### src/rtl/wb_gpio_bank.sv
// Wishbone-mapped GPIO bank: per-pad output data and direction, synchronised inputs,
// and rising/falling-edge interrupt status merged onto a single level irq line.
module wb_gpio_bank #(
    parameter int          NUM_PADS  = 16,
    parameter logic [31:0] BASE_ADDR = 32'h3000_0000
) (
    input  logic                wb_clk_i,
    input  logic                wb_rst_ni,
    input  logic                wbs_cyc_i,
    input  logic                wbs_stb_i,
    input  logic                wbs_we_i,
    input  logic [3:0]          wbs_sel_i,
    input  logic [31:0]         wbs_adr_i,
    input  logic [31:0]         wbs_dat_i,
    output logic                wbs_ack_o,
    output logic [31:0]         wbs_dat_o,
    input  logic [NUM_PADS-1:0] pad_in,
    output logic [NUM_PADS-1:0] pad_out,
    output logic [NUM_PADS-1:0] pad_oeb,
    output logic                irq_o
);

    localparam logic [5:0] OFF_OUT     = 6'h00;
    localparam logic [5:0] OFF_OEB     = 6'h01;
    localparam logic [5:0] OFF_IN      = 6'h02;
    localparam logic [5:0] OFF_RISE_EN = 6'h03;
    localparam logic [5:0] OFF_FALL_EN = 6'h04;
    localparam logic [5:0] OFF_STATUS  = 6'h05;

    logic [NUM_PADS-1:0] out_reg;
    logic [NUM_PADS-1:0] oeb_reg;
    logic [NUM_PADS-1:0] rise_en_reg;
    logic [NUM_PADS-1:0] fall_en_reg;
    logic [NUM_PADS-1:0] status_reg;
    logic [NUM_PADS-1:0] status_next;
    logic [NUM_PADS-1:0] pad_out_reg;
    logic [NUM_PADS-1:0] pad_oeb_reg;
    logic [NUM_PADS-1:0] sync1_reg;
    logic [NUM_PADS-1:0] sync2_reg;
    logic [NUM_PADS-1:0] prev_reg;
    logic [NUM_PADS-1:0] rise;
    logic [NUM_PADS-1:0] fall;
    logic [NUM_PADS-1:0] w1c;
    logic [NUM_PADS-1:0] wr_mask;
    logic [NUM_PADS-1:0] wr_data;

    logic                ack_reg;
    logic [31:0]         dat_reg;
    logic                hit;
    logic                req;
    logic                wr_req;
    logic [5:0]          offset;
    logic [31:0]         lane_mask;
    logic [31:0]         rd_word;
    logic                unused_bits;

    genvar gi;

    // Bus decode: a request is only taken while no ack is outstanding, so a held
    // strobe produces one ack every second cycle.
    assign hit    = (wbs_adr_i[31:8] == BASE_ADDR[31:8]);
    assign req    = wbs_cyc_i & wbs_stb_i & hit & ~ack_reg;
    assign wr_req = req & wbs_we_i;
    assign offset = wbs_adr_i[7:2];

    generate
        for (gi = 0; gi < 4; gi++) begin : g_lane
            assign lane_mask[8*gi +: 8] = {8{wbs_sel_i[gi]}};
        end
    endgenerate

    assign wr_mask = lane_mask[NUM_PADS-1:0];
    assign wr_data = wbs_dat_i[NUM_PADS-1:0];

    // Address LSBs and data/lane bits above the bank width carry no meaning here.
    assign unused_bits = ^{wbs_adr_i[1:0], lane_mask, wbs_dat_i};

    always_ff @(posedge wb_clk_i) begin
        if (!wb_rst_ni) begin
            out_reg     <= '0;
            oeb_reg     <= '1;
            rise_en_reg <= '0;
            fall_en_reg <= '0;
        end else if (wr_req) begin
            case (offset)
                OFF_OUT:     out_reg     <= (out_reg     & ~wr_mask) | (wr_data & wr_mask);
                OFF_OEB:     oeb_reg     <= (oeb_reg     & ~wr_mask) | (wr_data & wr_mask);
                OFF_RISE_EN: rise_en_reg <= (rise_en_reg & ~wr_mask) | (wr_data & wr_mask);
                OFF_FALL_EN: fall_en_reg <= (fall_en_reg & ~wr_mask) | (wr_data & wr_mask);
                default:     ;
            endcase
        end
    end

    // Pads follow the control registers one edge later, all bits from flops.
    always_ff @(posedge wb_clk_i) begin
        if (!wb_rst_ni) begin
            pad_out_reg <= '0;
            pad_oeb_reg <= '1;
        end else begin
            pad_out_reg <= out_reg;
            pad_oeb_reg <= oeb_reg;
        end
    end

    always_ff @(posedge wb_clk_i) begin
        if (!wb_rst_ni) begin
            sync1_reg <= '0;
            sync2_reg <= '0;
            prev_reg  <= '0;
        end else begin
            sync1_reg <= pad_in;
            sync2_reg <= sync1_reg;
            prev_reg  <= sync2_reg;
        end
    end

    // New edges are OR-ed in after the write-one-to-clear, so an edge landing on
    // the same cycle as its clear is kept.
    generate
        for (gi = 0; gi < NUM_PADS; gi++) begin : g_pad
            assign rise[gi]        = sync2_reg[gi] & ~prev_reg[gi];
            assign fall[gi]        = ~sync2_reg[gi] & prev_reg[gi];
            assign w1c[gi]         = wr_req & (offset == OFF_STATUS) & wr_mask[gi] & wr_data[gi];
            assign status_next[gi] = (status_reg[gi] & ~w1c[gi])
                                   | (rise[gi] & rise_en_reg[gi])
                                   | (fall[gi] & fall_en_reg[gi]);
        end
    endgenerate

    always_ff @(posedge wb_clk_i) begin
        if (!wb_rst_ni) begin
            status_reg <= '0;
        end else begin
            status_reg <= status_next;
        end
    end

    always_comb begin
        rd_word = '0;
        case (offset)
            OFF_OUT:     rd_word[NUM_PADS-1:0] = out_reg;
            OFF_OEB:     rd_word[NUM_PADS-1:0] = oeb_reg;
            OFF_IN:      rd_word[NUM_PADS-1:0] = sync2_reg;
            OFF_RISE_EN: rd_word[NUM_PADS-1:0] = rise_en_reg;
            OFF_FALL_EN: rd_word[NUM_PADS-1:0] = fall_en_reg;
            OFF_STATUS:  rd_word[NUM_PADS-1:0] = status_reg;
            default:     rd_word = '0;
        endcase
    end

    // Read data is captured with the request and held only for the ack cycle.
    always_ff @(posedge wb_clk_i) begin
        if (!wb_rst_ni) begin
            ack_reg <= 1'b0;
            dat_reg <= '0;
        end else begin
            ack_reg <= req;
            dat_reg <= (req && !wbs_we_i) ? rd_word : '0;
        end
    end

    assign wbs_ack_o = ack_reg;
    assign wbs_dat_o = dat_reg;
    assign pad_out   = pad_out_reg;
    assign pad_oeb   = pad_oeb_reg;
    assign irq_o     = |status_reg;

endmodule

### config.mk
export PLATFORM = asap7
export DESIGN_NAME = wb_gpio_bank
export DESIGN_NICKNAME = d
export VERILOG_FILES = /design/src/rtl/wb_gpio_bank.sv
export SDC_FILE = /design/constraint.sdc
export NUM_CORES = 1
export LEC_CHECK = 0
export BUFFER_PORTS_ARGS = -buffer_cell BUFx2_ASAP7_75t_R
export CAP_MARGIN = 20
export CELL_PAD_IN_SITES_DETAIL_PLACEMENT = 0
export CELL_PAD_IN_SITES_GLOBAL_PLACEMENT = 1
export CORE_AREA = 1 1 16.9 17.1
export CORNER = TC
export DETAILED_ROUTE_END_ITERATION = 10
export DIE_AREA = 0 0 17.9 18.1
export PLACE_DENSITY_LB_ADDON = 0.1
export SLEW_MARGIN = 40
export SYNTH_ARGS = -nofsm -noshare
export SYNTH_HDL_FRONTEND = slang
export SYNTH_SLANG_ARGS = --single-unit
### constraint.sdc
# times in ps, capacitances in fF
create_clock -name wb_clk_i -period 420 [get_ports wb_clk_i]
set_input_delay 84 -clock wb_clk_i [delete_from_list [all_inputs] [get_ports wb_clk_i]]
set_output_delay 84 -clock wb_clk_i [all_outputs]
set_load 5 [all_outputs]
==> metrics.md <==
| Metric | Value |
|---|---|
| Tot GR Track Use | a little under a tenth |
| Pleak | 119 nW |
| DR WL M4 | 278 µm |
| Headroom to the max-slew limit | a little over half |
| Final HPWL DP | about 1700 µm |
| Layout cell share with drive strength beyond 1 | 35.9% |
| Compound-Gate Fraction of Synth Area | roughly a fifth |
| Die W | 17.9 µm |
| Largest family of logic cells by synthesized area | simple AND/OR/NAND/NOR gates |
| Hold-critical path depth | 2 |
| DIE AREA | roughly 320 µm² |
| Flops & latches, synth | 177 |
| Routability congestion estimate from global placement | 0.565 |
| Setup violators final | 0 |
| Total CTS buffers | 17 |
| RSZ-0062 raised after global routing | no |
| Final worst-path cycle share | 85.8% |
| Diodes inserted | 0 |
| DR pass1 iterations | 4 |
| Critical path type | reg -> out |
| Drt drc | 0 |
| Pin count of the biggest net entering global routing | 62 |
| Xor and xnor area share after synthesis | 0% |
| Worst slew pin tran | 152 ps |
| DR WL/cell | 2.23 µm |
| Mapped cell area | 109 µm² |
| Post-Route WL | 2440 µm |
| Req. time, crit path | 336 ps |
| Final setup skew | 6.25 ps |
| DR vias/cell | 6.97 |
| Vias in the first global route | roughly 7000 |
| DIE HEIGHT | 18.1 µm |
| Top FF cell, synth | DFFHQNx1 |
| Initial Util | between 40% and 50% |
| DRT antenna net count | 0 |
| Adder-cell share of the synthesized area | 0% |
| Max H-tree Level | 4 |
| DRT M2 WL | 1060 µm |
| Worst skew pair latency | 88 ps |
| CP Data Arrival Time | between 200 and 300 ps |
| CTS resizes | 0 |
| Setup TNS | 0 ps |
| Synth cell types | 26 |
| I/O pin cnt | 155 |
| Via count | 7629 |
| Async SR Flop Fraction | 0% |
| Total chip power | 1.00 mW |
| R2R Setup Slk | 121 ps |
| Final Hold Viols | 0 |
| Fin. max-slew vios | 0 |
| Port Buffer Count | 118 |
| Area share of and/or/nand/nor cells after synthesis | 21.5% |
| Longest Clk Path Bufs | 2 |
| R2R depth | 6 |
| Clock transition at path regs | 20 ps |
| Layout Nets | ~1100 |
| M3 WL post-DR | 1040 µm |
| Seq/Total Area, Yosys | 47.3% |
| Uppermost layer routed | M5 |
| TritonCTS clock tree | built |
| Clk root buf | BUFx4 |
| Syn_area_per_cell | ~0.13 µm² |
| Post-layout min period | ~360 ps |
| Clock Sinks | between 150 and 200 |
| # hold bufs at CTS | 0 |
| Max cap viols | 0 |
| Pwr/cell area | 8040 mW/mm² |
| Area growth syn-to-layout | 14.5% |
| Global route overflow | 0 |
| Status | finished clean |
| First-pass GRT wire length | 3740 µm |
| Startpoint Class | register |
| Post-CTS setup buffer count | 0 |
| Row count | 59 |
| CP max FO | 3 |
| Filler cells | 1297 |
| DRT iter0 DRCs | ~140 |
| Placeable Area | around 250 µm² |
| FMAX | 2770 MHz |
| YS warnings | 1 |
| CP endpoint kind | primary output |
| Hold Path Class | in -> reg |
| Mapped Cells | 858 |
| VDD IR max | 0.00289 V |
-- layout make-up --
type	instances	area [µm²]	share of cell area (%)
clock buffer	21	4.43	3.55
clock inverter	10	1.71	1.37
inverter	143	6.27	5.02
multi-input combinational	474	46.2	37.0
sequential	177	51.6	41.3
tap	118	3.44	2.76
tie	16	0.700	0.560
timing repair buffer	135	10.5	8.37
-- synth_stat cells (2+ instances only) --
cell type  instances  area (µm²)
OR3x1             13        1.14
BUFx2             55        4.01
INVx1            143        6.25
DFFHQNx1         177        51.6
AND3x1            18        1.57
NOR2x1            63        5.51
OR2x2              4       0.350
OR4x1             40        4.08
AO221x1            2       0.292
NOR3x1             2       0.321
AND2x2            58        5.07
NAND2x1           46        4.02
OA21x2            44        4.49
AO21x1            81        7.09
OR5x1              3       0.350
AND4x1             7       0.714
OAI22x1           11        1.60
OA211x2           76        8.86
AND5x1             2       0.233
BUFx3              5       0.437
BUFx6f             3       0.437
-- worst max-delay path: stages, from the launching register on --
cell and delay, ps:
DFFHQNx1 66, AND4x1 40, AND5x1 45, NAND2x1 11, BUFx2 28
-- cell families after synthesis --
| family | count (synthesis) |
|---|---|
| AOI/OAI and AO/OA | 217 |
| buffers and inverters | 206 |
| DFF | 177 |
| other | 1 |
| and+or+nand+nor | 257 |
-- through the flow --
stage	hold WS [ps]	setup slack, ps	area, µm²	util, %	std cells
2_1_floorplan	48.9	71.9	110	-	873
3_3_place_gp	48.8	25.2	119	47.1	1063
3_5_place_dp	49.1	24.7	119	47.1	1063
4_1_cts	12.2	57.1	125	49.5	1094
5_1_grt	8.19	50.6	125	49.5	1094
6_report	13.5	59.6	125	49.5	1094
-- where the power goes --
part           total (mW)  internal, mW  switching, mW  leakage, nW
combinational      0.0582        0.0226         0.0355         72.4
clock               0.440         0.236          0.203         8.01
sequential          0.506         0.503        0.00348         38.7
total                1.00         0.761          0.242          119
-- per-layer routing --
layer	vias to the layer above	track usage, %
M6	0	0
M5	0	2.25
M7	-	0
M1	3029	-
M2	4039	23.6
M3	499	15.9
M4	62	3.50
-- cell usage in the layout (no fill, tap or decap), types with 3 or more instances in the layout --
| master | synthesis | final |
|---|---|---|
| AO21x1 | 81 | 81 |
| OR5x1 | 3 | 3 |
| AND3x1 | 18 | 18 |
| INVx1 | 143 | 142 |
| BUFx2 | 55 | 118 |
| TIELOx1 | 1 | 16 |
| BUFx10 | 0 | 16 |
| OA21x2 | 44 | 44 |
| AND2x2 | 58 | 58 |
| OA211x2 | 76 | 76 |
| OR3x1 | 13 | 13 |
| OR2x2 | 4 | 4 |
| DFFHQNx1 | 177 | 177 |
| BUFx3 | 5 | 12 |
| INVx3 | 0 | 3 |
| OR4x1 | 40 | 40 |
| NAND2x1 | 46 | 46 |
| INVx6 | 0 | 4 |
| BUFx6f | 3 | 6 |
| AND4x1 | 7 | 7 |
| NOR2x1 | 63 | 63 |
| OAI22x1 | 11 | 11 |
-- worst paths after layout --
path / start / endpoint
setup / recovery: status_reg[14] / irq_o
hold / removal: pad_in[3] / sync1_reg[3]
setup reg to reg: wbs_ack_o / oeb_reg[15]
hold reg to reg: sync1_reg[7] / sync2_reg[7]
No activity file was read; power rests on OpenSTA's default activity.
